### src/rtl/acc_flags_stage_pkg.sv
// Shared definitions for the accumulator/flag stage that sits downstream of the 4-bit ALU:
// default widths, the output-register state encoding and the reset values.
package acc_flags_stage_pkg;

  localparam int DATA_W_DEF = 4;
  localparam int CNT_W_DEF  = 8;

  typedef enum logic {
    EMPTY = 1'b0,
    FULL  = 1'b1
  } state_t;

  localparam int   ACC_RST_VAL = 0;
  localparam int   CNT_RST_VAL = 0;
  localparam logic FLAG_RST    = 1'b0;

endpackage

### src/rtl/acc_flags_skid_reg.sv
// One-entry valid/ready pipeline register. It accepts a new word in the same cycle that the
// held word drains, so it sustains one transfer per cycle.
module acc_flags_skid_reg
  import acc_flags_stage_pkg::*;
#(
  parameter int DATA_W = DATA_W_DEF
) (
  input  logic              clk,
  input  logic              reset,
  input  logic [DATA_W-1:0] in_data,
  input  logic              in_valid,
  output logic              in_ready,
  output logic [DATA_W-1:0] out_data,
  output logic              out_valid,
  input  logic              out_ready
);

  state_t            state_p1;
  logic [DATA_W-1:0] data_p1;
  logic              accept;

  // in_ready depends only on held state and out_ready, never on in_valid
  assign in_ready  = (state_p1 == EMPTY) | out_ready;
  assign accept    = in_valid & in_ready;
  assign out_valid = (state_p1 == FULL);
  assign out_data  = data_p1;

  // stage p1: held output word
  always_ff @(posedge clk or posedge reset) begin
    if (reset) begin
      state_p1 <= EMPTY;
      data_p1  <= DATA_W'(ACC_RST_VAL);
    end else begin
      case (state_p1)
        EMPTY: begin
          if (accept) begin
            state_p1 <= FULL;
            data_p1  <= in_data;
          end
        end
        FULL: begin
          if (accept) begin
            data_p1 <= in_data;
          end else if (out_ready) begin
            state_p1 <= EMPTY;
          end
        end
        default: state_p1 <= EMPTY;
      endcase
    end
  end

endmodule

### src/rtl/acc_flags_stage.sv
// Accumulator, carry/zero flag register and transfer counter behind the ALU, with results
// forwarded through a one-entry output register. Optional macro: STICKY_CARRY_EN.
module acc_flags_stage
  import acc_flags_stage_pkg::*;
#(
  parameter int DATA_W = DATA_W_DEF,
  parameter int CNT_W  = CNT_W_DEF
) (
  input  logic              clk,
  input  logic              reset,
  input  logic [DATA_W-1:0] alu_out,
  input  logic              alu_carry,
  input  logic              alu_zero,
  input  logic              in_valid,
  output logic              in_ready,
  input  logic              load_acc,
  input  logic              load_flags,
  input  logic              flags_clr,
  output logic [DATA_W-1:0] acc,
  output logic              c_flag,
  output logic              z_flag,
  output logic [DATA_W-1:0] out_data,
  output logic              out_valid,
  input  logic              out_ready,
  output logic [CNT_W-1:0]  xfer_cnt
);

  logic accept;

  // Carry update on a flag load; the sticky build ORs into the held carry.
  function automatic logic next_carry(input logic held, input logic presented);
`ifdef STICKY_CARRY_EN
    return held | presented;
`else
    return presented | (held & 1'b0);
`endif
  endfunction

  assign accept = in_valid & in_ready;

  acc_flags_skid_reg #(
    .DATA_W(DATA_W)
  ) u_skid (
    .clk      (clk),
    .reset    (reset),
    .in_data  (alu_out),
    .in_valid (in_valid),
    .in_ready (in_ready),
    .out_data (out_data),
    .out_valid(out_valid),
    .out_ready(out_ready)
  );

  // stage p1: accumulator, flags and counter
  always_ff @(posedge clk or posedge reset) begin
    if (reset) begin
      acc      <= DATA_W'(ACC_RST_VAL);
      c_flag   <= FLAG_RST;
      z_flag   <= FLAG_RST;
      xfer_cnt <= CNT_W'(CNT_RST_VAL);
    end else begin
      if (accept) begin
        xfer_cnt <= xfer_cnt + CNT_W'(1);
        if (load_acc)
          acc <= alu_out;
      end
      // a clear beats a simultaneous flag load
      if (flags_clr) begin
        c_flag <= 1'b0;
        z_flag <= 1'b0;
      end else if (accept && load_flags) begin
        c_flag <= next_carry(c_flag, alu_carry);
        z_flag <= alu_zero;
      end
    end
  end

endmodule

### config.mk
export PLATFORM = asap7
export DESIGN_NAME = acc_flags_stage
export DESIGN_NICKNAME = d
export VERILOG_FILES = /design/src/rtl/acc_flags_stage_pkg.sv /design/src/rtl/acc_flags_skid_reg.sv /design/src/rtl/acc_flags_stage.sv
export SDC_FILE = /design/constraint.sdc
export NUM_CORES = 1
export LEC_CHECK = 0
export ABC_AREA = 1
export BUFFER_PORTS_ARGS = -buffer_cell BUFx3_ASAP7_75t_R
export CORE_UTILIZATION = 49
export CORNER = WC
export CTS_BUF_LIST = BUFx8_ASAP7_75t_R
export DETAILED_ROUTE_END_ITERATION = 7
export GPL_TIMING_DRIVEN = 0
export PLACE_DENSITY = 0.9
export SYNTH_ARGS = -nofsm -noshare
export SYNTH_HDL_FRONTEND = slang
export SYNTH_SLANG_ARGS = --single-unit
### constraint.sdc
# times in ps, capacitances in fF
create_clock -name clk -period 293 [get_ports clk]
set_clock_uncertainty 5 [all_clocks]
set_input_delay 29.3 -clock clk [delete_from_list [all_inputs] [get_ports clk]]
set_output_delay 29.3 -clock clk [all_outputs]
set_load 5 [all_outputs]
* Word-level counts from Yosys, hierarchy flattened
Index checks and enable logic that the tools add are counted.
** Cells by class
- Add/sub/neg operators :: 1
- Multiplexer cells :: 9
- Bitwise logic cells :: 3
- Reduce and logical (&&, ||, !) cells :: 3
** Operator list (number)
- $add A8 B1 Y8 const B :: 1
- $mux W1 :: 7
- $mux W4 :: 1
- $pmux W1 S2 :: 1
- $reduce_and A2 Y1 :: 1
- $reduce_bool A2 Y1 :: 1
- $and A1 B1 Y1 :: 1
- $logic_and A1 B1 Y1 :: 1
- $not A1 Y1 :: 1
- $or A1 B1 Y1 :: 1
** Word-level totals
- Input port bits :: 13
- Output and inout port bits :: 20
- Logic and storage cells :: 22
- Flip-flop bits (word level) :: 19

* Logic depth before layout (Yosys ltp)
Gate-level depths: netlist (run 1).
- Depth after elaboration :: 6
- Mapped depth :: 6
- Depth with buffers taken out :: 5

* By module
A second synthesis (run 1) with hierarchy kept.
** Unflattened totals
- Cells, all modules :: 104
- Area total of the unflattened synthesis :: 14.799 sq um
** Modules (own cells, without submodules)
- acc_flags_stage :: area an instance 10.950 sq um, instances 1, sequential area each 5.307 sq um, cells each 75
- acc_flags_skid_reg :: area an instance 3.849 sq um, instances 1, sequential area each 1.895 sq um, cells each 29

* Least setup slack after synthesis (run 1)
OpenSTA, ideal clock, no wires.
- Path type :: register to register
- From :: register u_skid.state_p1 (netlist: u_skid.out_valid)
- To :: register xfer_cnt[4]
- Clock period less this slack :: 334.6 ps
- Setup time :: 34.9 ps
- Arrival :: 294.7 ps
- Buffers on the path :: 0
- Path slack :: -41.6 ps
- Stages on the path, launching flop included :: 6
- Data required time :: 253.1 ps
- Cells stage by stage :: DFFASRHQNx1 > OAI21x1 > INVx3 > NAND2x2 > NOR2x1 > XOR2x2
** Between the ends
- Word-level cells in the longest chain between the ends :: 3
** Ends and longest elaborated chain
- from (decl) :: line acc_flags_skid_reg.sv:18 : state_t state_p1;
- from (signal assigned) :: line acc_flags_skid_reg.sv:31 : state_p1 <= EMPTY;
- from (signal assigned) :: line acc_flags_skid_reg.sv:37 : state_p1 <= FULL;
- from (signal assigned) :: line acc_flags_skid_reg.sv:45 : state_p1 <= EMPTY;
- $not A1 Y1 :: line acc_flags_skid_reg.sv:23 : assign in_ready = (state_p1 == EMPTY) | out_ready;
- $or A1 B1 Y1 :: line acc_flags_skid_reg.sv:23
- $and A1 B1 Y1 :: line acc_flags_stage.sv:39 : assign accept = in_valid & in_ready;
- to (signal assigned) :: line acc_flags_stage.sv:60 : xfer_cnt <= CNT_W'(CNT_RST_VAL);
- to (signal assigned) :: line acc_flags_stage.sv:63 : xfer_cnt <= xfer_cnt + CNT_W'(1);
- to (decl) :: line acc_flags_stage.sv:25 : output logic [CNT_W-1:0] xfer_cnt
Every way passes these cells.
A chain may end at the register's enable or synchronous reset.

* Worst setup path in the final report (run 1)
- From :: register xfer_cnt[2]
- To :: register xfer_cnt[4]
** Between the ends
- Word-level cells in the longest chain between the ends :: 1
** Ends and longest elaborated chain (line)
- $add A8 B1 Y8 :: acc_flags_stage.sv:63
Every way passes these cells.

==> results.md, run 1 <==
- Combinational power share: 53.5%
- Syn Area/Cell: 0.140 sq um
- Post-synth top cells: INVx1, DFFASRHQNx1, NOR2x1
- Worst-margin pin slew: 246 ps
- # DRC: 0
- Ant. Diodes: 0
- Syn-to-layout area delta: 46.1%
- Reg-to-reg endpoint: xfer_cnt[4]
- Die X: 7.47 um
- GRT Overall Usage: 6.22%
- Core Area: 27.7 sq um
- Clock sinks: 19
- Initial DRC Count: 12
- Clock Power Share: approximately 16%
- TritonCTS clock tree: done
- PortBufs: 32
- Synthesized cell area: between 10 and 15 sq um
- Final WL: 273 um
- First-pass GRT wire length: 459 um
- Kind of start point of the critical path: flop
- CP endpoint kind: flop
- ANT nets after route: 0
- CP cell instances: NOR3x2 > NAND2x2 > NOR2x1 > XOR2x2
- Initial core utilization: 53.0%
- Int Power: 0.175 mW
- Status: finished with violations
- GPL Wtd Cong: 0.533
- Layout fillers: 137
- Post-synth top flop: DFFASRHQNx1
- Crit path max-delay family: flip-flops
- Routed WL per cell: 1.29 um
- Proportion of power drawn by flip-flops and latches: 30.4%
- CP endpoint: xfer_cnt[4]
- CP peak stage delay: 115 ps
- WHS Path Cells: 3
- DR pass1 iterations: 2
- Reg area: between 7 and 8 sq um
- P per Cell Area: 13800 nW/um^2
- CP startpoint: xfer_cnt[2]
- Violated checks: negative setup slack
- DIE AREA: 55.8 sq um
- Via count: 1071
- Multi-input logic area: 6.17 sq um
- Site Rows: 19
- Finish-stage setup viols: 3
- DP Wirelength: 210 um
- Vias in the first global route: 1124
- Leak pwr: 214 nW
- WP data arrival: 334 ps
- Vias/cell: 5.05
- Final net count: 188
- Fin util: 77.4%
- Required time of the critical path: 324 ps
- Asr flop ratio synth: 100%
- H-tree Lvls: 1
- Cts bufs inserted: 3
- Final worst slack: -9.65 ps
- Max Slew Vio Count: 0
- Critical path depth in cells: 4
- Top-count cell post-synth: INVx1
- Minimum clock period: approximately 300 ps
- Cell Count Post-Placement: 193
- Cells after Synth: between 100 and 150
- Share of Yosys cell area claimed by the top area cell type: 49.1%
- Largest cells by area after synthesis: DFFASRHQNx1, NOR2x1, INVx1
- Unique cell type count in the Yosys netlist: 18
- Root Driver: BUFx8
- Final Instance Area: 21.4 sq um
- Largest net degree at the start of global routing: 20
- Ports: 33
- GRT overflow: 0
- Switching power: about 0.12 mW
- Clock latency on the worst-skew pair: 63 ps
- Critical path type: flop to flop
- Fraction of layout cells with a size suffix above 1: a little over two fifths
- Clock transition at path regs: 22 ps
- Sequential fraction of the synthesis area: 49.1%
- Total power draw: 0.296 mW
- Hold Crit Class: primary input to flop
- CP max FO: 4
- Yosys top cell by area: DFFASRHQNx1
- Flop2flop setup slack: -10 ps
- Peak Freq: 3300 MHz
- Max Cap Violations: 0
- Non-Filler Instances: 212
- TNS Setup: -18.8 ps
- Switching Share: just over 40%
- RSZ-0062 raised after global routing: yes
- Rel. slew slack: 23.1%
- Die Ht: 7.47 um
- Worst r2r src: xfer_cnt[2]
- Yosys Warn Count: 1
- Max stage delay cell, worst path: DFFASRHQNx1
- Fin crit share: 103%
- Clock Path Buffers: 2
- Worst vdd ir: 8.03 mV
- CP Buf/Inv Count: 0
- FF-to-FF path depth: 4
- Placed cell areas: 19.4 sq um
- Synth Register Bits: 19
- Final hold vios: 0
==> power groups by stage <==
stage	clock network (mW)	logic [mW]	registers (mW)
floorplan	0	0.104	0.0874
global placement	0	0.138	0.0882
detailed placement	0	0.140	0.0887
CTS	0.0477	0.151	0.0899
global route	0.0499	0.165	0.0911
finish	0.0474	0.159	0.0902
==> metrics by stage <==
stage          worst slack [ps]  hold slack [ps]
5_1_grt                   -17.3             1.70
3_5_place_dp              -54.7             59.1
4_1_cts                   -11.5             1.96
3_3_place_gp              -54.6             57.8
2_1_floorplan             -36.5             30.9
6_report                  -9.65             1.83
==> worst register-to-register path: cells and delay by family (launching register included) <==
kind	cells	stage delay, ps
AND/OR/NAND/NOR	3	107
flip-flops	1	115
XOR/XNOR	1	49
==> how the worst min path moves through the flow <==
stage                     startpoint               end  slack, ps
after floorplan             in_valid  u_skid.out_valid         31
after global placement      in_valid  u_skid.out_valid         58
after detailed placement    in_valid  u_skid.out_valid         59
after CTS                  out_ready  u_skid.out_valid          2
after global routing       out_ready  u_skid.out_valid          2
final                      out_ready  u_skid.out_valid          2
==> layout make-up <==
cell class / instances / area share [%]
clock buffers: 3 / 2.45
tie cells: 19 / 3.87
multi-input cells: 56 / 28.8
clock inverters: 1 / 0.272
plain buffers: 3 / 1.77
well taps: 38 / 5.17
inverters: 26 / 5.64
flip-flops and latches: 19 / 33.6
repair buffers: 47 / 18.5
==> state kept, by name, summed over array words and instances (netlist names) <==
name,flops
z_flag,1
acc,4
c_flag,1
u_skid.out_data,4
u_skid.out_valid,1
xfer_cnt,8
==> layer usage <==
metal,global-route usage [%],wire (um),vias up
M5,2.88,15,0
M3,12.9,135,64
M4,3.48,30,22
M6,0,0,0
M2,11.2,91,559
M7,0,0,-
M1,-,-,426
==> logic make-up after synthesis <==
group                  after synthesis  share of synthesized area [%]
AND/OR/NAND/NOR                     32                           22.3
AO/OA/AOI/OAI                       19                           13.3
buffers and inverters               29                           9.53
flip-flops                          19                           49.1
other                                1                          0.298
XOR/XNOR                             5                           5.46
==> layout by cell type (no fill, tap or decap), drive strengths merged <==
master     count
NAND3          2
NAND2         10
NOR2          15
INV           27
DFFASRHQN     19
BUF           53
AOI21          4
AND2           2
TIEHI         19
OAI21          3
NOR3           3
AO21          10
OA21           2
XOR2           5
==> what timing repair did <==
| item | 4_1_cts | 5_1_grt |
|---|---|---|
| hold buffers | 4 | 0 |
| endpoints found under the setup margin | 20 | 19 |
| pin swaps | 4 | 3 |
| setup buffers | 6 | 5 |
| hold endpoints to repair | 3 | 0 |
| gates resized for setup | 8 | 4 |
(Power assumes the default switching activity.)
==> run 2, diff against run 1 <==
CORE_MARGIN = 2   (was unset)
==> run 2 against run 1 <==
Net effect: the flow still finishes with violations (negative setup slack); wire length is 15% higher; worst hold slack better by 1.6 ps; largest cell class unchanged; total power is 0.95% lower; highest routed layer unchanged.
==> results.md, run 2 (same netlist as run 1, synthesis figures left out) <==
- Vias/cell: 5.17 (+2.3%)
- Most frequent cells in the layout: BUFx3, INVx1, DFFASRHQNx1, TIEHIx1, NOR2x1
- Total power draw: 0.293 mW (-0.95%)
- Final Instance Area: 21.5 sq um (+0.48%)
- Clock latency on the worst-skew pair: 62 ps (about the same)
- First-pass GRT wire length: 506 um (+10%)
- Hold Crit Class: primary input to flop
- Worst vdd ir: 9.77 mV (+22%)
- Status: finished with violations
- DP Wirelength: 240 um (+14%)
- Fin crit share: 103% (-0.24 points)
- Via count: 1101 (+2.8%)
- WP data arrival: 268 ps (-66 ps)
- Required time of the critical path: 259 ps (-65 ps)
- CP max FO: 3 (-1)
- P per Cell Area: 13600 nW/um^2 (-1.4%)
- Final net count: 189 (+0.53%)
- GRT overflow: 0 (unchanged)
- # DRC: 0 (unchanged)
- Switching Share: 41.1% (+0.12 points)
- Final worst slack: -8.94 ps (+0.707 ps)
- Switching power: 0.121 mW (-0.66%)
- Initial DRC Count: 12 (unchanged)
- Ports: 33 (unchanged)
- TritonCTS clock tree: done
- Crit path max-delay family: flip-flops
- Fraction of layout cells with a size suffix above 1: 42.3% (-0.24 points)
- Clock Path Buffers: 2 (unchanged)
- Max Slew Vio Count: 0 (unchanged)
- Peak Freq: 3310 MHz (+0.23%)
- Placed cell areas: 19.4 sq um (unchanged)
- DIE AREA: 89.7 sq um (+61%)
- Critical path type: flop to primary output
- Max stage delay cell, worst path: DFFASRHQNx1
- Rel. slew slack: 23.6% (+0.47 points)
- Cts bufs inserted: 3 (unchanged)
- Proportion of power drawn by flip-flops and latches: 30.6% (+0.2 points)
- Initial core utilization: 53.0% (unchanged)
- Vias in the first global route: 1050 (-6.6%)
- Core Area: 27.7 sq um (unchanged)
- Max layer used: M5
- GPL Wtd Cong: 0.516 (-3.2%)
- Ant. Diodes: 0 (unchanged)
- Final hold vios: 0 (unchanged)
- H-tree Lvls: 1 (unchanged)
- Cell Count Post-Placement: 193 (unchanged)
- Clock transition at path regs: 21 ps (about the same)
- Kind of start point of the critical path: flop
- Top reg by flops: xfer_cnt
- Clock Power Share: 15.8% (-0.2 points)
- ANT nets after route: 0 (unchanged)
- Routed WL per cell: 1.47 um (+14%)
- Non-Filler Instances: 213 (+0.47%)
- Dpl ws: -60.0 ps (-5.35 ps)
- M3 wire len: 168 um (+24%)
- Die X: 9.47 um (+27%)
- Violated checks: negative setup slack
- TNS Setup: -27.7 ps (-8.91 ps)
- Root Driver: BUFx8
- Routed length on M4: 37 um (+23%)
- PortBufs: 32 (unchanged)
- Die Ht: 9.47 um (+27%)
- CP endpoint kind: primary output
- Syn-to-layout area delta: 46.8%
- Largest register FFs: 8 (unchanged)
- M2 wire length: 91 um (unchanged)
- CP Buf/Inv Count: 2 (+2)
- Minimum clock period: 302 ps (-0.707 ps)
- Max Cap Violations: 0 (unchanged)
- RSZ-0062 raised after global routing: yes
- Leak pwr: 218 nW (+1.6%)
- Fin util: 77.8% (+0.37 points)
- GRT Overall Usage: 4.41% (-1.8 points)
- CP cell instances: INVx1 > BUFx3
- CP peak stage delay: 116 ps (+2 ps)
- Minimum hold slack: 3.38 ps (+1.55 ps)
- Clock sinks: 19 (unchanged)
- Worst-margin pin slew: 244 ps (-1.50 ps)
- Final WL: 313 um (+15%)
- Int Power: 0.173 mW (-1.2%)
- DR pass1 iterations: 2 (unchanged)
- Most common cell after layout, fill and taps aside: BUFx3
- Finish-stage setup viols: 5 (+2)
- Site Rows: 19 (unchanged)
- Combinational power share: 53.6% (about the same)
- Largest net degree at the start of global routing: 20 (unchanged)
-- run 2: cell type report --
class | instances | area [sq um]
clock inverters | 1 | 0.0437
well taps | 38 | 1.11
repair buffers | 48 | 4.10
plain buffers | 3 | 0.321
multi-input cells | 56 | 6.23
tie cells | 19 | 0.831
fillers | 134 | 6.15
clock buffers | 3 | 0.525
inverters | 26 | 1.20
flip-flops and latches | 19 | 7.20
-- run 2: layer usage --
metal / vias up / GRT usage [%]
M7: - / 0
M3: 67 / 9.37
M1: 428 / -
M5: 0 / 1.71
M6: 0 / 0
M4: 22 / 2.69
M2: 584 / 7.71
-- run 2: worst paths after layout --
kind	start	endpoint	slack [ps]	cells after the start
worst max-delay path	xfer_cnt[2]	xfer_cnt[2]	-9	2
worst min-delay path	out_ready	u_skid.out_valid	3	3
worst max register to register	xfer_cnt[1]	xfer_cnt[4]	-8	4
worst min register to register	xfer_cnt[6]	xfer_cnt[6]	90	1
max in group asynchronous	reset	xfer_cnt[4]	216	2
min in group asynchronous	reset	u_skid.out_valid	23	2
-- run 2: worst min-delay path: stages --
cell and delay, ps:
BUFx3 20, INVx1 13, AO21x1 31
-- run 2: power groups by stage --
stage               registers [mW]  logic, mW  clock network [mW]
finish                      0.0897      0.157              0.0465
floorplan                   0.0874      0.104                   0
global route                0.0906      0.164              0.0486
CTS                         0.0898      0.151              0.0466
global placement            0.0882      0.139                   0
detailed placement          0.0888      0.141                   0
-- run 2: timing repair --
item | CTS | global route
hold endpoints to repair | 3 | 0
gates resized for setup | 5 | 5
hold buffers | 4 | 0
endpoints found under the setup margin | 20 | 22
pin swaps | 3 | 7
setup buffers | 7 | 5
==> run 3, diff against run 2 <==
CORE_UTILIZATION = 50   (was 49)
PLACE_DENSITY = 0.78   (was 0.9)
SYNTH_HIERARCHICAL = 1   (was unset)
SYNTH_MINIMUM_KEEP_SIZE = 0   (was unset)
clock period = 380 ps   (was 293 ps; I/O delays follow)
==> run 3 against run 2 <==
Net effect: the run now ends clean; wire length down 4.8%; sequential power shrank 18%; global-route usage down 0.10 points; synthesized area is 0.80% higher; flip-flop and latch count unchanged; sequential share of layout area rose by 1.6 points; clock power decreased by 21%; die area down 0.70%; largest power group unchanged; utilization down 2.9 points.
==> results.md, run 3 <==
- First-pass GRT wire length: 485 um (-4.2%)
- CP startpoint: u_skid/out_valid
- Final net count: 178 (-5.8%)
- Via count: 1029 (-6.5%)
- Vias/cell: 5.09 (-1.5%)
- Top reg by flops: xfer_cnt
- Worst vdd ir: 7.61 mV (-22%)
- Largest register FFs: 8 (unchanged)
- Clock latency on the worst-skew pair: 62 ps (about the same)
- Post-synth top cells: INVx1, DFFASRHQNx1, OAI21x1
- Site Rows: 19 (unchanged)
- Root Driver: BUFx8
- DIE AREA: 89.1 sq um (-0.70%)
- Placed cell areas: 19.4 sq um (+0.38%)
- P per Cell Area: 10300 nW/um^2 (-24%)
- Final worst slack: 10.9 ps (+19.8 ps)
- Share of Yosys cell area claimed by the top area cell type: 48.7% (-0.39 points)
- Most common cell after layout, fill and taps aside: BUFx3
- Final hold vios: 0 (unchanged)
- Die Ht: 9.44 um (-0.35%)
- Ports: 33 (unchanged)
- GPL Wtd Cong: 0.524 (+1.6%)
- Most frequent cells in the layout: BUFx3, INVx1, DFFASRHQNx1, TIEHIx1, OAI21x1
- Worst r2r src: u_skid/out_valid
- Clock transition at path regs: 22 ps (about the same)
- Syn Area/Cell: 0.142 sq um (+1.8%)
- Cells after Synth: 104 (-0.95%)
- # DRC: 0 (unchanged)
- Die X: 9.44 um (-0.35%)
- DP Wirelength: 253 um (+5.7%)
- Cts bufs inserted: 3 (unchanged)
- Core Area: 27.4 sq um (-1.0%)
- Vias in the first global route: 1026 (-2.3%)
- Minimum clock period: 369 ps
- Top-count cell post-synth: INVx1
- Max Slew Vio Count: 0 (unchanged)
- Layout fillers: 147 (+9.7%)
- Synth Register Bits: 19 (unchanged)
- Worst-margin pin slew: 178 ps (-66.8 ps)
- Initial core utilization: 54.0% (+0.96 points)
- Largest cells by area after synthesis: DFFASRHQNx1, INVx1, OAI21x1
- Final WL: 298 um (-4.8%)
- Status: finished, final reports clean
- Post-synth top flop: DFFASRHQNx1
- ANT nets after route: 0 (unchanged)
- Fin util: 74.9% (-2.9 points)
- Largest net degree at the start of global routing: 15 (-25%)
- Yosys Warn Count: 33 (+32)
- Syn-to-layout area delta: 38.8%
- TritonCTS clock tree: done
- CP endpoint kind: flop
- Dpl ws: 7.77 ps (+67.8 ps)
- Peak Freq: 2710 MHz
- Yosys top cell by area: DFFASRHQNx1
- Asr flop ratio synth: 100% (unchanged)
- Finish-stage setup viols: 0 (-5)
- H-tree Lvls: 1 (unchanged)
- Initial DRC Count: 5 (-7)
- Flop2flop setup slack: 11 ps (+19 ps)
- TNS Setup: 0 ps (+27.7 ps)
- WP data arrival: 399 ps (+131 ps)
- Critical path type: flop to flop
- DR pass1 iterations: 2 (unchanged)
- Final Instance Area: 20.5 sq um (-4.7%)
- Clock Path Buffers: 2 (unchanged)
- Kind of start point of the critical path: flop
- Reg area: 7.20 sq um (unchanged)
- Sequential fraction of the synthesis area: 48.7% (-0.39 points)
- Leak pwr: 193 nW (-11%)
- Max Cap Violations: 0 (unchanged)
- CP max FO: 10 (+7)
- Ant. Diodes: 0 (unchanged)
- Fin crit share: 97.1%
- GRT overflow: 0 (unchanged)
- Clock sinks: 19 (unchanged)
- Rel. slew slack: 44.5% (+21 points)
- Post-CTS Resized: 0 (-5)
- Required time of the critical path: 410 ps (+151 ps)
- Unique cell type count in the Yosys netlist: 23 (+5)
- Routed WL per cell: 1.48 um (+0.39%)
- PortBufs: 32 (unchanged)
- Synthesized cell area: 14.8 sq um (+0.80%)
- GRT Overall Usage: 4.31% (-0.10 points)
- Hold Crit Class: primary input to async pin
- Fraction of layout cells with a size suffix above 1: 37.8% (-4.5 points)
- Multi-input logic area: 5.83 sq um (-6.3%)
## run 3: cell families (layout without fill, tap and decap cells)
kind of cell,count (synthesis),after routing,synth area share [%]
buffers and inverters,32,75,11.3
DFF,19,19,48.7
and+or+nand+nor,28,28,21.8
xor gates and xnor gates,3,3,3.35
AOI/OAI and AO/OA,20,20,14.3
other,2,19,0.591
## run 3: final timing paths
check	end	cells after the start
worst max-delay path	xfer_cnt[7]	7
worst min-delay path	u_skid/out_data[2]	3
worst max register to register	xfer_cnt[7]	7
worst min register to register	xfer_cnt[6]	1
max in group asynchronous	xfer_cnt[2]	3
min in group clk	u_skid/out_data[1]	3
## run 3: metrics by stage
| step | total power, mW | hold slack [ps] | std cells |
|---|---|---|---|
| 6_report | 0.213 | 8.64 | 202 |
| 3_3_place_gp | 0.176 | 51.8 | 191 |
| 4_1_cts | 0.215 | 9.07 | 201 |
| 2_1_floorplan | 0.148 | 20.5 | 121 |
| 5_1_grt | 0.220 | 10.4 | 202 |
| 3_5_place_dp | 0.177 | 53.5 | 191 |
## run 3: metal layers
| metal | wire [um] | track usage [%] |
|---|---|---|
| M3 | 150 | 8.75 |
| M7 | 0 | 0 |
| M5 | 23 | 2.77 |
| M6 | 0 | 0 |
| M4 | 31 | 2.05 |
| M2 | 92 | 7.58 |
## run 3: repair_timing
item,4_1_cts,5_1_grt
endpoints found under the setup margin,0,1
endpoints found under the hold margin,11,0
hold buffers,6,0
setup buffers,0,1
## run 3: power breakdown
group          internal, mW  switching (mW)  leakage, nW
Clock                0.0215          0.0150         10.6
Combinational        0.0418          0.0603          137
Sequential           0.0605          0.0132         45.8
## run 3: final cells by class
| cell class | count | area share [%] |
|---|---|---|
| timing repair buffer | 39 | 16.1 |
| buffer | 1 | 1.28 |
| tie | 19 | 4.05 |
| clock inverter | 1 | 0.284 |
| inverter | 31 | 6.88 |
| clock buffer | 3 | 2.56 |
| tap | 38 | 5.39 |
| sequential | 19 | 35.1 |
| multi-input combinational | 51 | 28.4 |
## run 3: critical path, cell delays in order, from the launching register on
cell and delay [ps]:
DFFASRHQNx1 113, NOR2x2 43, INVx3 27, AND2x4 38
BUFx12f 31, NAND3x2 30, NOR3x1 36, NOR2x2 17
